[config.mk]
export PLATFORM = asap7
export DESIGN_NAME = shift_rotate_engine
export DESIGN_NICKNAME = d
export VERILOG_FILES = /design/src/rtl/shift_rotate_engine.sv
export SDC_FILE = /design/constraint.sdc
export NUM_CORES = 1
export LEC_CHECK = 0
export BUFFER_PORTS_ARGS = -buffer_cell BUFx4_ASAP7_75t_R
export CORE_MARGIN = 0.75
export CORE_UTILIZATION = 40
export CORNER = TC
export DETAILED_ROUTE_END_ITERATION = 6
export RECOVER_POWER = 50
export SETUP_SLACK_MARGIN = 10.0
export SKIP_CTS_REPAIR_TIMING = 1
export SLEW_MARGIN = 40
export SYNTH_ARGS = -nofsm -noshare
export SYNTH_HDL_FRONTEND = slang
export SYNTH_SLANG_ARGS = --single-unit
[constraint.sdc]
# times in ps, capacitances in fF
create_clock -name clock -period 255 [get_ports clock]
set_input_delay 38.25 -clock clock [delete_from_list [all_inputs] [get_ports clock]]
set_output_delay 38.25 -clock clock [all_outputs]
set_load 2 [all_outputs]
[src/rtl/shift_rotate_engine.sv]
// Multi-cycle shift/rotate register with parallel load and a busy/done handshake.
// Optional `SERIAL_IN_EN adds a serial_in port used as the fill bit for logical shifts.
module shift_rotate_engine #(
  parameter int WIDTH = 8,
  parameter int AMT_W = 4
) (
  input  logic             clock,
  input  logic             reset,
`ifdef SERIAL_IN_EN
  input  logic             serial_in,
`endif
  input  logic             start,
  input  logic [2:0]       op,
  input  logic [AMT_W-1:0] amount,
  input  logic [WIDTH-1:0] data_in,
  output logic [WIDTH-1:0] q,
  output logic             carry_out,
  output logic             busy,
  output logic             done
);

  localparam logic [2:0] OP_LOAD  = 3'b000;
  localparam logic [2:0] OP_ROR   = 3'b001;
  localparam logic [2:0] OP_ROL   = 3'b010;
  localparam logic [2:0] OP_SRL   = 3'b011;
  localparam logic [2:0] OP_SLL   = 3'b100;
  localparam logic [2:0] OP_SRA   = 3'b101;
  localparam logic [2:0] OP_CLEAR = 3'b110;
  localparam logic [2:0] OP_NOP   = 3'b111;

  typedef enum logic [1:0] {
    IDLE = 2'd0,
    RUN  = 2'd1,
    DONE = 2'd2
  } state_t;

  state_t             state_q, state_d;
  logic [WIDTH-1:0]   q_q, q_d;
  logic               carry_q, carry_d;
  logic [AMT_W-1:0]   cnt_q, cnt_d;
  logic [2:0]         op_q, op_d;
  logic               fill;

`ifdef SERIAL_IN_EN
  assign fill = serial_in;
`else
  assign fill = 1'b0;
`endif

  always_ff @(posedge clock or posedge reset) begin
    if (reset) begin
      state_q <= IDLE;
      q_q     <= '0;
      carry_q <= 1'b0;
      cnt_q   <= '0;
      op_q    <= OP_LOAD;
    end else begin
      state_q <= state_d;
      q_q     <= q_d;
      carry_q <= carry_d;
      cnt_q   <= cnt_d;
      op_q    <= op_d;
    end
  end

  // DONE accepts a new command exactly like IDLE, which gives back-to-back issue.
  always_comb begin
    state_d = state_q;
    q_d     = q_q;
    carry_d = carry_q;
    cnt_d   = cnt_q;
    op_d    = op_q;
    case (state_q)
      IDLE, DONE: begin
        state_d = IDLE;
        if (start) begin
          state_d = DONE;
          case (op)
            OP_LOAD: begin
              q_d     = data_in;
              carry_d = 1'b0;
            end
            OP_CLEAR: begin
              q_d     = '0;
              carry_d = 1'b0;
            end
            OP_NOP: begin
            end
            default: begin
              if (amount != '0) begin
                op_d    = op;
                cnt_d   = amount;
                state_d = RUN;
              end
            end
          endcase
        end
      end
      RUN: begin
        cnt_d = cnt_q - AMT_W'(1);
        if (cnt_q == AMT_W'(1)) begin
          state_d = DONE;
        end
        // One single-bit step per edge; carry takes the bit leaving the register.
        case (op_q)
          OP_ROR: begin
            q_d     = {q_q[0], q_q[WIDTH-1:1]};
            carry_d = q_q[0];
          end
          OP_ROL: begin
            q_d     = {q_q[WIDTH-2:0], q_q[WIDTH-1]};
            carry_d = q_q[WIDTH-1];
          end
          OP_SRL: begin
            q_d     = {fill, q_q[WIDTH-1:1]};
            carry_d = q_q[0];
          end
          OP_SLL: begin
            q_d     = {q_q[WIDTH-2:0], fill};
            carry_d = q_q[WIDTH-1];
          end
          OP_SRA: begin
            q_d     = {q_q[WIDTH-1], q_q[WIDTH-1:1]};
            carry_d = q_q[0];
          end
          default: begin
          end
        endcase
      end
      default: state_d = IDLE;
    endcase
  end

  assign q         = q_q;
  assign carry_out = carry_q;
  assign busy      = (state_q == RUN);
  assign done      = (state_q == DONE);

endmodule

[asap7_excerpts/config.mk]
# From asap7/config.mk (excerpt)
# The design's config.mk overrides what is set with ?=.
export DONT_USE_CELLS          = *x1p*_ASAP7* *xp*_ASAP7*
export DONT_USE_CELLS          += SDF* ICG*
export IO_PLACER_H             ?= M4
export IO_PLACER_V             ?= M5
export PLACE_DENSITY ?= 0.60
export MIN_ROUTING_LAYER       ?= M2
export MIN_CLK_ROUTING_LAYER   ?= M4
export MAX_ROUTING_LAYER       ?= M7
[asap7_excerpts/tech.lef]
# From asap7/lef/asap7_tech_1x_201209.lef (excerpt)
LAYER M1
  TYPE ROUTING ;
  DIRECTION VERTICAL ;
  PITCH 0.036 ;
  WIDTH 0.018 ;
END M1
LAYER M2
  TYPE ROUTING ;
  DIRECTION HORIZONTAL ;
  WIDTH 0.018 ;
  PITCH 0.045 0.036 ;
END M2
LAYER M3
  TYPE ROUTING ;
  DIRECTION VERTICAL ;
  PITCH 0.036 ;
  WIDTH 0.018 ;
END M3
LAYER M4
  TYPE ROUTING ;
  DIRECTION HORIZONTAL ;
  PITCH 0.048 ;
  WIDTH 0.024 ;
END M4
LAYER M5
  TYPE ROUTING ;
  DIRECTION VERTICAL ;
  PITCH 0.048 ;
  WIDTH 0.024 ;
END M5
LAYER M6
  TYPE ROUTING ;
  DIRECTION HORIZONTAL ;
  PITCH 0.064 ;
  WIDTH 0.032 ;
END M6
LAYER M7
  TYPE ROUTING ;
  DIRECTION VERTICAL ;
  PITCH 0.064 ;
  WIDTH 0.032 ;
  TYPE ROUTING ;
  DIRECTION VERTICAL ;
END M7
# From asap7/lef/asap7sc7p5t_28_R_1x_220121a.lef (excerpt)
SITE asap7sc7p5t
  CLASS CORE ;
  SIZE 0.054 BY 0.270 ;
END asap7sc7p5t
[asap7_excerpts/setRC.tcl]
# From asap7/setRC.tcl (excerpt)
# kohm/um and fF/um, for estimates until the routed wires are extracted.
set_layer_rc -layer M2 -resistance 4.62311E-02 -capacitance 1.84542E-01
set_layer_rc -layer M3 -resistance 3.63251E-02 -capacitance 1.53955E-01
set_layer_rc -layer M4 -resistance 2.03083E-02 -capacitance 1.89434E-01
set_layer_rc -layer M5 -resistance 1.93005E-02 -capacitance 1.71593E-01
set_layer_rc -layer M6 -resistance 1.18619E-02 -capacitance 1.76146E-01
set_layer_rc -layer M7 -resistance 1.25311E-02 -capacitance 1.47030E-01
set_wire_rc -signal -resistance 3.23151E-02 -capacitance 1.73323E-01
set_wire_rc -clock -resistance 5.13971E-02 -capacitance 1.44549E-01
[asap7_excerpts/cells.lib]
/* Excerpt of the cell library that the flow read, with its values unchanged. Cells: for some kinds
   of gate, the type with the most total area after synthesis of the first run. It also covers part
   of the worst setup path after layout of the first run. Some of that path's arcs have their delay
   table, with only the index points near the path's slews and loads. Of an arc's conditions, only
   those that set its delay on the path are kept. Units and nominal conditions, the same in each
   file, are given once. Other cells, attributes and tables are omitted. */
/* asap7/lib/NLDM/asap7sc7p5t_AO_RVT_TT_nldm_211120.lib.gz */
library (asap7sc7p5t_AO_RVT_TT_nldm_211120) {
  delay_model : table_lookup;
  capacitive_load_unit (1,ff);
  leakage_power_unit : "1pW";
  time_unit : "1ps";
  voltage_unit : "1V";
  nom_temperature : 25;
  nom_voltage : 0.7;
  operating_conditions (PVT_0P7V_25C) {
    process : 1;
    temperature : 25;
    voltage : 0.7;
  }
  lu_table_template (delay_template_7x7_x1) {
    variable_1 : input_net_transition;
    variable_2 : total_output_net_capacitance;
  }
  cell (AO221x1_ASAP7_75t_R) {
    area : 0.1458;
    pin (Y) {
      direction : output;
      function : "(A1 * A2) + (B1 * B2) + (C)";
      timing () {
        related_pin : "A2";
        timing_sense : positive_unate;
        timing_type : combinational;
        when : "(A1 * B1 * !B2 * !C)";
        cell_fall (delay_template_7x7_x1) {
          index_1 ("10, 20, 40");
          index_2 ("0.72, 1.44, 2.88");
          values ( \
            "30.7324, 34.3262, 40.2662", \
            "32.96, 36.5586, 42.5101", \
            "36.8443, 40.4554, 46.4079" \
          );
        }
      }
    }
    pin (A1) {
      direction : input;
      capacitance : 0.47191;
      rise_capacitance : 0.464921;
      fall_capacitance : 0.47191;
    }
    pin (A2) {
      direction : input;
      capacitance : 0.437606;
      rise_capacitance : 0.435392;
      fall_capacitance : 0.437606;
    }
    pin (B1) {
      direction : input;
      capacitance : 0.517836;
      rise_capacitance : 0.517645;
      fall_capacitance : 0.517836;
    }
    pin (B2) {
      direction : input;
      capacitance : 0.484954;
      rise_capacitance : 0.484954;
      fall_capacitance : 0.479405;
    }
    pin (C) {
      direction : input;
      capacitance : 0.481658;
      rise_capacitance : 0.475252;
      fall_capacitance : 0.481658;
    }
  }
}
/* asap7/lib/NLDM/asap7sc7p5t_INVBUF_RVT_TT_nldm_220122.lib.gz */
library (asap7sc7p5t_INVBUF_RVT_TT_nldm_211120) {
  lu_table_template (delay_template_7x7_x1) {
    variable_1 : input_net_transition;
    variable_2 : total_output_net_capacitance;
  }
  cell (BUFx3_ASAP7_75t_R) {
    area : 0.08748;
    pin (Y) {
      direction : output;
      function : "A";
      timing () {
        related_pin : "A";
        timing_sense : positive_unate;
        timing_type : combinational;
        cell_fall (delay_template_7x7_x1) {
          index_1 ("5, 10, 20, 40, 80");
          index_2 ("1.44, 2.88, 5.76");
          values ( \
            "16.6395, 18.8667, 22.6254", \
            "18.3329, 20.5664, 24.3236", \
            "22.0225, 24.2364, 27.9728", \
            "28.2286, 30.5576, 34.4179", \
            "36.802, 39.3076, 43.3931" \
          );
        }
      }
    }
    pin (A) {
      direction : input;
      capacitance : 0.62959;
      rise_capacitance : 0.62959;
      fall_capacitance : 0.629566;
    }
  }
}
/* asap7/lib/NLDM/asap7sc7p5t_OA_RVT_TT_nldm_211120.lib.gz */
library (asap7sc7p5t_OA_RVT_TT_nldm_211120) {
  lu_table_template (delay_template_7x7_x1) {
    variable_1 : input_net_transition;
    variable_2 : total_output_net_capacitance;
  }
  cell (OA211x2_ASAP7_75t_R) {
    area : 0.11664;
    pin (Y) {
      direction : output;
      function : "(A1 * B * C) + (A2 * B * C)";
      timing () {
        related_pin : "B";
        timing_sense : positive_unate;
        timing_type : combinational;
        when : "(A1 * A2 * C)";
        cell_fall (delay_template_7x7_x1) {
          index_1 ("10, 20");
          index_2 ("1.44, 2.88, 5.76");
          values ( \
            "36.8354, 40.8781, 47.2683", \
            "40.1358, 44.159, 50.5925" \
          );
        }
      }
    }
    pin (A1) {
      direction : input;
      capacitance : 0.488092;
      rise_capacitance : 0.483123;
      fall_capacitance : 0.488092;
    }
    pin (A2) {
      direction : input;
      capacitance : 0.516908;
      rise_capacitance : 0.516651;
      fall_capacitance : 0.516908;
    }
    pin (B) {
      direction : input;
      capacitance : 0.393812;
      rise_capacitance : 0.393812;
      fall_capacitance : 0.387549;
    }
    pin (C) {
      direction : input;
      capacitance : 0.404454;
      rise_capacitance : 0.404454;
      fall_capacitance : 0.395856;
    }
  }
  cell (OA21x2_ASAP7_75t_R) {
    area : 0.10206;
    leakage_power () {
      value : 177.822;
    }
    pin (Y) {
      direction : output;
      function : "(A1 * B) + (A2 * B)";
      timing () {
        related_pin : "A2";
        timing_sense : positive_unate;
        timing_type : combinational;
        cell_fall (delay_template_7x7_x1) {
          index_1 ("10, 20");
          index_2 ("1.44, 2.88");
          values ( \
            "25.1128, 28.5773", \
            "28.2634, 31.7266" \
          );
        }
      }
    }
    pin (A1) {
      direction : input;
      capacitance : 0.554684;
      rise_capacitance : 0.547145;
      fall_capacitance : 0.554684;
    }
    pin (A2) {
      direction : input;
      capacitance : 0.584891;
      rise_capacitance : 0.583924;
      fall_capacitance : 0.584891;
    }
    pin (B) {
      direction : input;
      capacitance : 0.572654;
      rise_capacitance : 0.572654;
      fall_capacitance : 0.565111;
    }
  }
}
/* asap7/lib/NLDM/asap7sc7p5t_SEQ_RVT_TT_nldm_220123.lib */
library (asap7sc7p5t_SEQ_RVT_TT_nldm_220123) {
  lu_table_template (delay_template_7x7) {
    variable_1 : input_net_transition;
    variable_2 : total_output_net_capacitance;
  }
  cell (DFFASRHQNx1_ASAP7_75t_R) {
    area : 0.37908;
    leakage_power () {
      value : 288.555;
    }
    pin (QN) {
      direction : output;
      function : "IQN";
      timing () {
        related_pin : "CLK";
        timing_sense : non_unate;
        timing_type : rising_edge;
        cell_fall (delay_template_7x7) {
          index_1 ("20, 40, 80");
          index_2 ("2.88, 5.76");
          values ( \
            "72.3062, 85.7377", \
            "77.9739, 91.4094", \
            "86.1947, 99.6339" \
          );
        }
      }
    }
    pin (CLK) {
      direction : input;
      capacitance : 0.462899;
      rise_capacitance : 0.462899;
      fall_capacitance : 0.461096;
    }
    pin (D) {
      direction : input;
      capacitance : 0.561679;
      rise_capacitance : 0.561679;
      fall_capacitance : 0.558755;
    }
    pin (RESETN) {
      direction : input;
      capacitance : 0.73979;
      rise_capacitance : 0.73979;
      fall_capacitance : 0.737324;
    }
    pin (SETN) {
      direction : input;
      capacitance : 1.07945;
      rise_capacitance : 1.07724;
      fall_capacitance : 1.07945;
    }
    ff (IQN,IQNN) {
      clear : "!SETN";
      clocked_on : "CLK";
      next_state : "!D";
      preset : "!RESETN";
    }
  }
}
/* asap7/lib/NLDM/asap7sc7p5t_SIMPLE_RVT_TT_nldm_211120.lib.gz */
library (asap7sc7p5t_SIMPLE_RVT_TT_nldm_211120) {
  cell (OR3x1_ASAP7_75t_R) {
    area : 0.08748;
    leakage_power () {
      value : 98.7865;
    }
    pin (Y) {
      direction : output;
      function : "(A) + (B) + (C)";
    }
    pin (A) {
      direction : input;
      capacitance : 0.591509;
      rise_capacitance : 0.591509;
      fall_capacitance : 0.589412;
    }
    pin (B) {
      direction : input;
      capacitance : 0.553062;
      rise_capacitance : 0.541743;
      fall_capacitance : 0.553062;
    }
    pin (C) {
      direction : input;
      capacitance : 0.553348;
      rise_capacitance : 0.540973;
      fall_capacitance : 0.553348;
    }
  }
}
### After elaboration in Yosys (flattened, before gate mapping)

Cells that the tools add are included.

* bitwise operators: 1
* add/sub/neg operators: 1
* reductions and logical operators: 14
* mux-type cells: 17
* equal/unequal tests: 20

Operators by type and width (number)
* 8-bit case mux with 5 select lines: 1
* 8-bit case mux with 2 select lines: 2
* 4-bit AND reduction: 4
* 3-bit == test, second input constant: 4
* 4-bit two-way mux: 3
* 2-bit != test, second input constant: 5
* 2-bit two-way mux: 4
* 8-bit two-way mux: 1
* 4-bit case mux with 2 select lines: 1
* 3-bit by 2-bit == test with 1-bit output, second input constant: 2
* 6-bit by 1-bit != test with 1-bit output, second input constant: 1
* 2-bit OR reduction: 3
* 3-bit OR reduction: 2
* 5-bit by 1-bit != test with 1-bit output, second input constant: 1
* 5-bit AND reduction: 1
* 4-bit by 1-bit == test with 1-bit output, second input constant: 1
* 1-bit case mux with 2 select lines: 2
* 2-bit case mux with 2 select lines: 1
* 4-bit nonzero test: 1
* 4-bit by 1-bit subtractor with 4-bit output, second input constant: 1
* 3-bit by 1-bit == test with 1-bit output, second input constant: 1
* 3-bit logical NOT: 1
* 3-bit by 1-bit != test with 1-bit output, second input constant: 1
* 3-bit != test, second input constant: 1
* 7 further kinds: 8

* logic and storage cells: 59
* input port bits: 18
* register bits after elaboration: 18

### Depth between registers and ports, before layout

Gate-level depths: netlist of the first run.

* depth after elaboration: 5
* gate-level depth with buffers: 6

### Least setup slack after synthesis of the first run

No wires, ideal clock.

* path kind: reg2reg
* from: register state_q[0]
* to: register carry_q, in the netlist carry_out
* setup time: 25.4 ps
* required time: 229.6 ps
* path buffers: 1
* arrival: 199.9 ps
* period minus slack after synthesis: 225.3 ps
* slack: 29.7 ps
* cell stages (with the launch flop): 6
* cell sequence: DFFASRHQNx1 -> AND2x2 -> AND3x2 -> BUFx2 -> OR3x1 -> OAI21x1

* longest elaborated chain between the ends: 4
* elaborated cells on any way between the ends: 10

RTL lines
* from (decl): RTL line 37 `state_t state_q, state_d;`
* from (signal assigned): RTL line 58 `state_q <= state_d;`
* 2-bit == test or 2-bit logical NOT (tied branches): RTL line 73 `case (state_q)`
* 2-bit OR reduction: RTL line 73
* 2-bit != test (no source line) or 2-bit nonzero test (tied branches)
* 4-bit AND reduction (no source line)
* to (signal assigned): RTL line 60 `carry_q <= carry_d;`
* to (decl): RTL line 39 `logic carry_q, carry_d;`

Parallel ways exist; a longest one is shown, timed or not.
A chain may end at the register's enable or synchronous reset.

### Worst setup path after layout of the first run

* from: register state_q[1]
* to: register q_q[5], in the netlist q[5]

* longest elaborated chain between the ends: 4
* elaborated cells on any way between the ends: 10

RTL lines
* 2-bit == test or 2-bit logical NOT (tied branches): RTL line 73
* 2-bit OR reduction: RTL line 73
* 3-bit by 1-bit != test with 1-bit output (no source line) (tied with other cells)
* 4-bit AND reduction (no source line)
* to (signal assigned): RTL line 59 `q_q <= q_d;`
* to (decl): RTL line 38 `logic [WIDTH-1:0] q_q, q_d;`

Parallel ways exist; a longest one is shown, timed or not.

### Cells and area after synthesis of the first run, for the excerpt's cell types

Instances and area
* DFFASRHQNx1: number 18, total area 6.823 µm²
* OR3x1: number 12, total area 1.050 µm²
* OA21x2: number 10, total area 1.021 µm²
* AO221x1: number 6, total area 0.875 µm²
* OA211x2: number 3, total area 0.350 µm²
* BUFx3: number 1, total area 0.087 µm²
* types not in the excerpt (27): number 82, total area 7.844 µm²
* all cells: number 132, total area 18.050 µm²

### Slew, load and delay along the final worst setup path of the first run

With extracted wires. A load is pins plus wire; the timer also models wire resistance, so a delay can differ from the table's value at that load.

* path kind: reg2reg
* clock arrival at the launching flip-flop: 44.1 ps

Arc by arc
* DFFASRHQNx1: arc CLK -> QN, edges rise -> fall, wire delay to the input 0.0 ps, slew at the input 29.7 ps, load capacitance 4.89 fF, arc delay 84.1 ps, arrival at the output 128.2 ps
* BUFx3: arc A -> Y, edges fall -> fall, wire delay to the input 0.6 ps, slew at the input 54.0 ps, load capacitance 0.66 fF, arc delay 29.9 ps, arrival at the output 158.7 ps
* BUFx3: arc A -> Y, edges fall -> fall, wire delay to the input 0.0 ps, slew at the input 8.3 ps, load capacitance 5.26 fF, arc delay 22.8 ps, arrival at the output 181.5 ps
* OA211x2: arc B -> Y, edges fall -> fall, wire delay to the input 0.6 ps, slew at the input 17.3 ps, load capacitance 3.47 fF, arc delay 44.4 ps, arrival at the output 226.5 ps
* AO221x1: arc A2 -> Y, edges fall -> fall, wire delay to the input 0.5 ps, slew at the input 22.9 ps, load capacitance 0.79 fF, arc delay 33.8 ps, arrival at the output 260.9 ps
* OA21x2: arc A2 -> Y, edges fall -> fall, wire delay to the input 0.1 ps, slew at the input 12.6 ps, load capacitance 0.60 fF, arc delay 23.9 ps, arrival at the output 284.9 ps

* arrival: 284.9 ps
* required time: 296.4 ps
* slack: 11.5 ps

==> results.yml, run 1 <==
min_path:
  min_path_type: "in -> reg"
  whs_path_depth: 2
power_and_ir_drop:
  p_int_uw: 399
  clkPwrFrac_pct: 5.5
  netSwitchingFraction_pct: 39.8
  ir_worst_vdd_v: 0.00433
  power_frac_seq_pct: 27.0
  p_per_area_nw_per_um2: 27600
  combPwrFrac_pct: 67.5
  p_switching_uw: 264
  power.total_uw: 662
  p_leak_uw: 0.0167
placement:
  post-dp-hpwl_um: 300
  port_buffers: 28
  dp.cells: 225
  gp_congestion: 0.526
critical_path:
  critPathCaptureType: "register"
  path_max_fanout: 9
  worstSetupPathType: "reg -> reg"
  path_depth: 5
  crit_buf_inv: 2
  crit_chain: "BUFx3, BUFx3, OA211x2, AO221x1, OA21x2"
  start_kind: "register"
  cpPeakStageDelay_ps: 84
  cp.required_ps: 296
  arrival_ps: 285
  reg2reg_depth: 5
  cpLargestDelayFamily: "compound AO/OA/AOI/OAI gates"
  cp_common_cell: "BUFx3"
  cp_slowest_cell: "DFFASRHQNx1"
yosys:
  synth.most_common_cell: "INVx1"
  synth_warnings: 1
  yosysUniqueCellTypes: 33
  yosys.area_share.simple_pct: 24.2
  synth-seq-cells: 18
  ys_seq_area_share_pct: 37.8
  synth-main-ff-cell: "DFFASRHQNx1"
  async_flop_share_pct: 100
  synth_top_area_share_pct: 37.8
  synth_comb_area_leader: "simple AND/OR/NAND/NOR gates"
  synthAdderAreaFrac_pct: 0
  synthCells: 132
  synth_area_leaders: "DFFASRHQNx1 (38%), OR3x1 (5.8%), OA21x2 (5.7%), AO221x1 (4.8%), INVx1 (4.6%)"
  synth_area_per_cell_sq_um: 0.137
  synth_largest_area_cell: "DFFASRHQNx1"
  syn_area_sq_um: 18.1
  synth_commonest_cells: "INVx1 (19), DFFASRHQNx1 (18), OR3x1 (12)"
  synth_xor_area_share_pct: 4.52
  synth-compound-area-share_pct: 23.9
clocking:
  clk_pin_slew_ps: 30
  root_buffer: "BUFx2"
  cts_htree_levels: 1
  cts_sinks: 18
  insertion_delay_ps: 44
  cts_made_buffers: 3
  cts.path.max_buffers: 2
  cts_tree: "built"
timing:
  whs_ps: 21.0
  rsz0062_at_grt: "true"
  setup_tns_ps: 0
  max-slew-margin-rel_pct: 49.4
  drv_slew: 0
  period_minus_slack_ps: 244
  clock_skew_ps: 3.49
  final-hold-violation-count: 0
  final.period_utilization_pct: 95.5
  setup_viol: 0
  tightestPinTransition_ps: 162
  fmax_ghz: 4.11
global_route:
  grt_first_pass_wirelength_um: 628
  track_usage_pct: 7.38
  first_global_vias: 1394
  grt_start_max_net_pins: 19
  gr-total-overflow: 0
detailed_routing:
  via_per_inst: 6.29
  ant_nets: 0
  post_drt_wl_per_cell_um: 1.66
  dr.first_iter.drc_count: 17
  drc: 0
  m3_length_um: 206
  first_pass_iters: 3
  finalWirelength_um: 391
  m4_length_um: 28
  num_vias: 1485
  m2Wirelength_um: 148
finish:
  drive_gt1_share_pct: 41.0
  final_nets: 208
  num_antenna_cells: 0
  n_fill_cell: 256
  layout.cells.non_filler: 236
  syn2layout_area_growth_pct: 32.8
floorplan:
  die_area_sq_um: 67.5
  start_util_pct: 41.6
  pin_count: 29
  core-area_sq_um: 43.4
  die_y_um: 8.22
  dieWidth_um: 8.22
  rows: 24
outcome:
  status: "finished, final reports clean"
run:
  maxCapViolCount: 0
## metrics by stage
| stage | instance area (sq um) | utilization [%] | setup slack, ps |
|---|---|---|---|
| floorplan | 18.8 | - | 29.7 |
| global placement | 22.9 | 52.8 | 10.3 |
| finish | 24.0 | 55.2 | 11.5 |
| global route | 24.0 | 55.2 | 5.65 |
| CTS | 23.1 | 53.3 | -8.27 |
| detailed placement | 22.9 | 52.8 | 6.95 |
## kinds of logic after synthesis
family	count (synthesis)
buffers and inverters	28
xor gates and xnor gates	5
and+or+nand+nor	44
AOI/OAI and AO/OA	36
other	1
DFF	18
## per-layer routing
layer	share of wire, %	GRT usage [%]
M7	0	0
M6	0	0
M5	2.0	1.94
M4	7.2	2.34
M3	53	15.8
M2	38	15.6
## registers in the layout, indices dropped and copies added, names as in the netlist
name,count
carry_out,1
cnt_q,4
q,8
state_q,2
op_q,3
## placed cells by master (no fill, tap or decap), drive strengths merged
| cell | synthesis | final |
|---|---|---|
| BUF | 7 | 46 |
| INV | 21 | 21 |
| DFFASRHQN | 18 | 18 |
| TIEHI | 1 | 18 |
| OR3 | 12 | 12 |
| OA21 | 10 | 10 |
| AND5 | 7 | 7 |
| AO221 | 6 | 6 |
| AND4 | 6 | 6 |
| AO21 | 5 | 5 |
| AND2 | 4 | 4 |
| NAND2 | 4 | 4 |
| AND3 | 4 | 4 |
| XNOR2 | 4 | 4 |
| OA211 | 3 | 3 |
| AO32 | 3 | 3 |
| OR2 | 3 | 3 |
| AOI211 | 3 | 3 |
| AOI21 | 2 | 2 |
| OAI21 | 2 | 2 |
| NOR2 | 2 | 2 |
| OR4 | 1 | 1 |
| NAND3 | 1 | 1 |
| OA22 | 1 | 1 |
| XOR2 | 1 | 1 |
| OA33 | 1 | 1 |
## worst reg2reg max path, stage delays in order, from the launching register on
cell and delay [ps]:
DFFASRHQNx1 84, BUFx3 30, BUFx3 23, OA211x2 45
AO221x1 34, OA21x2 24
## power by group through the flow
stage	logic, uW	registers [uW]	clock network, uW
2_1_floorplan	344	174	0
3_3_place_gp	417	183	0
3_5_place_dp	418	184	0
4_1_cts	419	181	38.0
5_1_grt	471	182	39.6
6_report	447	179	36.7
## cell type report
| cell class | instances | area [sq um] | share of cell area [%] |
|---|---|---|---|
| Clock buffer | 3 | 0.219 | 0.912 |
| Inverter | 21 | 0.948 | 3.95 |
| Multi-Input combinational cell | 85 | 9.61 | 40.1 |
| Sequential cell | 18 | 6.82 | 28.5 |
| Tap cell | 48 | 1.40 | 5.84 |
| Tie cell | 18 | 0.787 | 3.28 |
| Timing Repair Buffer | 43 | 4.18 | 17.5 |
## final timing paths
kind	slack (ps)	startpoint	endpoint
min in group asynchronous	33	reset	q[4]
max in group asynchronous	189	reset	q[3]
worst min-delay path	21	start	state_q[1]
worst max-delay path	11	state_q[1]	q[5]
worst min register to register	68	carry_out	carry_out
worst max register to register	11	state_q[1]	q[5]
(Power assumes the default switching activity.)
==> run 2, diff against run 1 <==
--- a/config.mk
+++ b/config.mk
@@ -7,8 +7,9 @@
 export LEC_CHECK = 0
 export BUFFER_PORTS_ARGS = -buffer_cell BUFx4_ASAP7_75t_R
 export CORE_MARGIN = 0.75
-export CORE_UTILIZATION = 40
+export CORE_UTILIZATION = 30
 export CORNER = TC
+export CTS_BUF_LIST = BUFx4_ASAP7_75t_R BUFx8_ASAP7_75t_R BUFx16f_ASAP7_75t_R
 export DETAILED_ROUTE_END_ITERATION = 6
 export RECOVER_POWER = 50
 export SETUP_SLACK_MARGIN = 10.0
==> run 2 against run 1 <==
  * Total power up 6.4%
  * Highest routed layer unchanged
  * Worst setup slack better by 2.1 ps
  * Critical endpoint is now q[6]
  * Sequential share of layout area shrank 1.0 points
  * Maximum frequency up 0.88%
  * Register-to-register slack better by 2 ps
  * Combinational power grew 6.7%
==> results.yml, run 2 (same netlist as run 1, synthesis figures left out) <==
outcome:
  status: "finished, final reports clean"
detailed_routing:
  drc: 0
  post_drt_wl_per_cell_um: 1.60
  first_pass_iters: 5
  via_per_inst: 5.96
  ant_nets: 0
  finalWirelength_um: 401
  num_vias: 1489
  dr.first_iter.drc_count: 44
critical_path:
  arrival_ps: 289
  start_kind: "register"
  worstSetupPathType: "reg -> reg"
  r2r-end: "q[6]"
  reg2reg_depth: 5
  path_max_fanout: 7
  crit_start: "op_q[1]"
  r2r_slack_ps: 14
  reg2reg_from: "op_q[1]"
  critPathCapture: "q[6]"
  cp.required_ps: 303
  critPathCaptureType: "register"
finish:
  largest_reg_flops: 8
  layout.cells.non_filler: 250
  n_fill_cell: 320
  fin_area_sq_um: 24.9
  syn2layout_area_growth_pct: 37.8
  mostFrequentLayoutCell: "BUFx4"
  num_antenna_cells: 0
  drive_gt1_share_pct: 43.8
  final_nets: 214
  final_cell_mix: "BUFx4 (30), INVx1 (18), DFFASRHQNx1 (18), TIEHIx1 (18), BUFx3 (18)"
clocking:
  cts_tree: "built"
  cts_htree_levels: 1
  cts_made_buffers: 3
  clk_pin_slew_ps: 20
  cts.path.max_buffers: 2
  cts_sinks: 18
  insertion_delay_ps: 51
  root_buffer: "BUFx4"
floorplan:
  rows: 28
  pin_count: 29
  die_y_um: 9.26
  die_area_sq_um: 85.7
  dieWidth_um: 9.26
  core-area_sq_um: 58.4
  start_util_pct: 30.9
placement:
  port_buffers: 28
  dp.cells: 234
  placed_cell_area_sq_um: 23.3
  post-dp-hpwl_um: 313
  gp_congestion: 0.561
power_and_ir_drop:
  p_per_area_nw_per_um2: 28300
  p_leak_uw: 0.0177
  ir_worst_vdd_v: 0.00412
timing:
  period_minus_slack_ps: 241
  final-hold-violation-count: 0
  clock_skew_ps: 2.61
  setup_viol: 0
  setup_tns_ps: 0
  drv_slew: 0
  final.period_utilization_pct: 94.7
  tightestPinTransition_ps: 157
  fmax_ghz: 4.14
  max-slew-margin-rel_pct: 50.9
  rsz0062_at_grt: "true"
run:
  maxCapViolCount: 0
min_path:
  min_path_type: "in -> reg"
  whs_path_depth: 2
  min_from: "start"
global_route:
  gr-total-overflow: 0
  grt_start_max_net_pins: 19
  track_usage_pct: 5.93
  first_global_vias: 1405
  grt_first_pass_wirelength_um: 643
[run 2: final cells by class]
| class | instances | area (sq um) | area share (%) |
|---|---|---|---|
| multi-input combinational | 85 | 9.51 | 38.2 |
| clock buffer | 3 | 0.306 | 1.23 |
| timing repair buffer | 49 | 4.84 | 19.5 |
| tie | 18 | 0.787 | 3.17 |
| tap | 56 | 1.63 | 6.57 |
| inverter | 21 | 0.977 | 3.93 |
| sequential | 18 | 6.82 | 27.4 |
[run 2: per-stage QoR]
step	setup WS (ps)	total power, uW	hold slack (ps)	util, %
finish	13.6	705	18.7	42.6
floorplan	29.7	518	48.9	-
detailed placement	13.4	610	69.4	39.9
global placement	15.9	607	69.1	39.9
global route	7.99	737	16.5	42.6
CTS	-10.7	656	17.3	40.4
[run 2: metal layers]
metal	global-route usage (%)	up-vias	wire (um)
M1	-	587	-
M2	13.2	816	166
M3	11.8	73	197
M4	1.75	13	28
M5	2.08	0	8
M6	0	0	0
M7	0	-	0
[run 2: worst min-delay path by stage]
stage | endpoint | slack, ps
global placement | carry_out | 69
finish | state_q[1] | 19
floorplan | op_q[1] | 49
CTS | state_q[1] | 17
global route | state_q[1] | 16
detailed placement | carry_out | 69
[run 2: critical path: stages (launching register included)]
cell and delay [ps]:
DFFASRHQNx1 83, BUFx3 32, XNOR2x1 23, OA211x2 41, AO221x1 34, OA21x2 24
[run 2: power breakdown]
group	switching (uW)	internal, uW
Sequential	34.1	147
Clock	25.7	21.5
Combinational	211	265
==> run 3, diff against run 2 <==
==> constraint.sdc (replaced) <==
# times in ps, capacitances in fF
create_clock -name clock -period 230 [get_ports clock]
set_input_delay 34.5 -clock clock [delete_from_list [all_inputs] [get_ports clock]]
set_output_delay 34.5 -clock clock [all_outputs]
set_load 2 [all_outputs]
==> run 3 against run 2 <==
  * The run now ends with setup timing unresolved
  * Non-clock buffer count decreased by 6
  * Cell count is 2.0% lower
  * Clock-buffer cell count is 1 higher
  * Maximum frequency is 0.73% lower
  * Clock power up 46%
  * Clock skew increased by 0.50 ps
  * Global-route usage down 0.25 points
  * Wire length fell by 4.5%
  * Final area shrank 0.23%
  * Critical endpoint is now q[4]
==> results.yml, run 3 (same netlist as run 1, synthesis figures left out) <==
critical_path:
  critPathCaptureType: "register"
  cp.required_ps: 267
  start_kind: "register"
  reg2reg_depth: 5
  arrival_ps: 280
  worstSetupPathType: "reg -> reg"
  r2r-end: "q[4]"
  crit_start: "op_q[2]"
  path_max_fanout: 8
  critPathCapture: "q[4]"
  r2r_slack_ps: -13
  reg2reg_from: "op_q[2]"
timing:
  max-slew-margin-rel_pct: 52.8
  rsz0062_at_grt: "true"
  clock_skew_ps: 3.11
  tightestPinTransition_ps: 151
  period_minus_slack_ps: 243
  fmax_ghz: 4.11
  drv_slew: 0
  final.period_utilization_pct: 106
  fin_ws_ps: -13.2
  final-hold-violation-count: 0
  setup_viol: 8
placement:
  gp_congestion: 0.526
  dp.cells: 238
  port_buffers: 28
  post-dp-hpwl_um: 301
floorplan:
  die_area_sq_um: 85.7
  rows: 28
  dieWidth_um: 9.26
  die_y_um: 9.26
  pin_count: 29
  start_util_pct: 30.9
  core-area_sq_um: 58.4
detailed_routing:
  m4_length_um: 33
  m2Wirelength_um: 158
  num_vias: 1490
  first_pass_iters: 4
  ant_nets: 0
  highest_layer: "M5"
  m3_length_um: 186
  post_drt_wl_per_cell_um: 1.56
  via_per_inst: 6.08
  dr.first_iter.drc_count: 28
  drc: 0
  finalWirelength_um: 383
global_route:
  grt_first_pass_wirelength_um: 636
  grt_start_max_net_pins: 19
  gr-total-overflow: 0
  first_global_vias: 1386
  track_usage_pct: 5.69
min_path:
  min_path_type: "in -> reg"
  min_from: "start"
clocking:
  cts_sinks: 18
  clk_pin_slew_ps: 21
  cts.path.max_buffers: 2
  insertion_delay_ps: 52
  cts_tree: "built"
  root_buffer: "BUFx4"
  cts_htree_levels: 1
  cts_made_buffers: 3
finish:
  ff_latch_area_sq_um: 6.82
  final_cell_mix: "BUFx4 (29), INVx1 (19), DFFASRHQNx1 (18), TIEHIx1 (18)"
  layout.cells.non_filler: 245
  post-route-util_pct: 42.5
  multiInputGateArea_sq_um: 9.68
  num_antenna_cells: 0
  mostFrequentLayoutCell: "BUFx4"
  drive_gt1_share_pct: 42.3
  final_nets: 208
  largest_reg_flops: 8
  n_fill_cell: 325
  syn2layout_area_growth_pct: 37.5
power_and_ir_drop:
  p_leak_uw: 0.0178
  p_per_area_nw_per_um2: 31400
  ir_worst_vdd_v: 0.00647
outcome:
  violations: "setup timing"
  status: "finished, violations left"
run:
  maxCapViolCount: 0
==> run 3: changes by cell type in the layout (fill, tap and decap cells not counted), sizes merged <==
cell	change
BUF	-5
==> run 3: power by group <==
part,leakage [uW],switching [uW],internal [uW]
combinational,0.0140,233,280
sequential,0.00325,34.3,162
clock,0.000597,30.5,38.1
total,0.0178,298,480
==> run 3: how the worst min path moves through the flow <==
stage                  to  cells after the start  slack, ps
6_report       state_q[1]                      2         14
5_1_grt        state_q[1]                      2         12
4_1_cts        state_q[1]                      2         14
3_5_place_dp    carry_out                      2         69
3_3_place_gp    carry_out                      2         68
2_1_floorplan     op_q[1]                      1         45
==> run 3: layout make-up <==
cell class                      count  share of cell area [%]
Multi-Input combinational cell     85                    39.0
Sequential cell                    18                    27.5
Timing Repair Buffer               43                    17.9
Tap cell                           56                    6.58
Inverter                           21                    3.94
Tie cell                           18                    3.17
Clock buffer                        4                    1.94
==> run 3: metrics by stage <==
| step | power (uW) | instance area, sq um | hold slack, ps | setup TNS (ps) | setup slack, ps |
|---|---|---|---|---|---|
| global placement | 688 | 23.7 | 68.0 | -65.4 | -9.90 |
| global route | 813 | 24.8 | 12.5 | -138 | -19.1 |
| floorplan | 578 | 18.9 | 45.2 | 0 | 8.96 |
| CTS | 758 | 24.2 | 13.6 | -111 | -22.7 |
| detailed placement | 691 | 23.7 | 68.8 | -76.3 | -12.0 |
| finish | 778 | 24.8 | 13.7 | -82.1 | -13.2 |
==> run 3: critical path, stage by stage, from the launching register on <==
cell	delay (ps)
DFFASRHQNx1	76
BUFx6f	28
XOR2x2	42
AND5x1	40
AO221x1	21
OA21x2	21
==> run 3: per-layer routing <==
metal	track usage (%)	vias up
M4	2.50	9
M5	0.842	0
M2	12.8	827
M3	11.4	77
M7	0	-
M1	-	577
M6	0	0
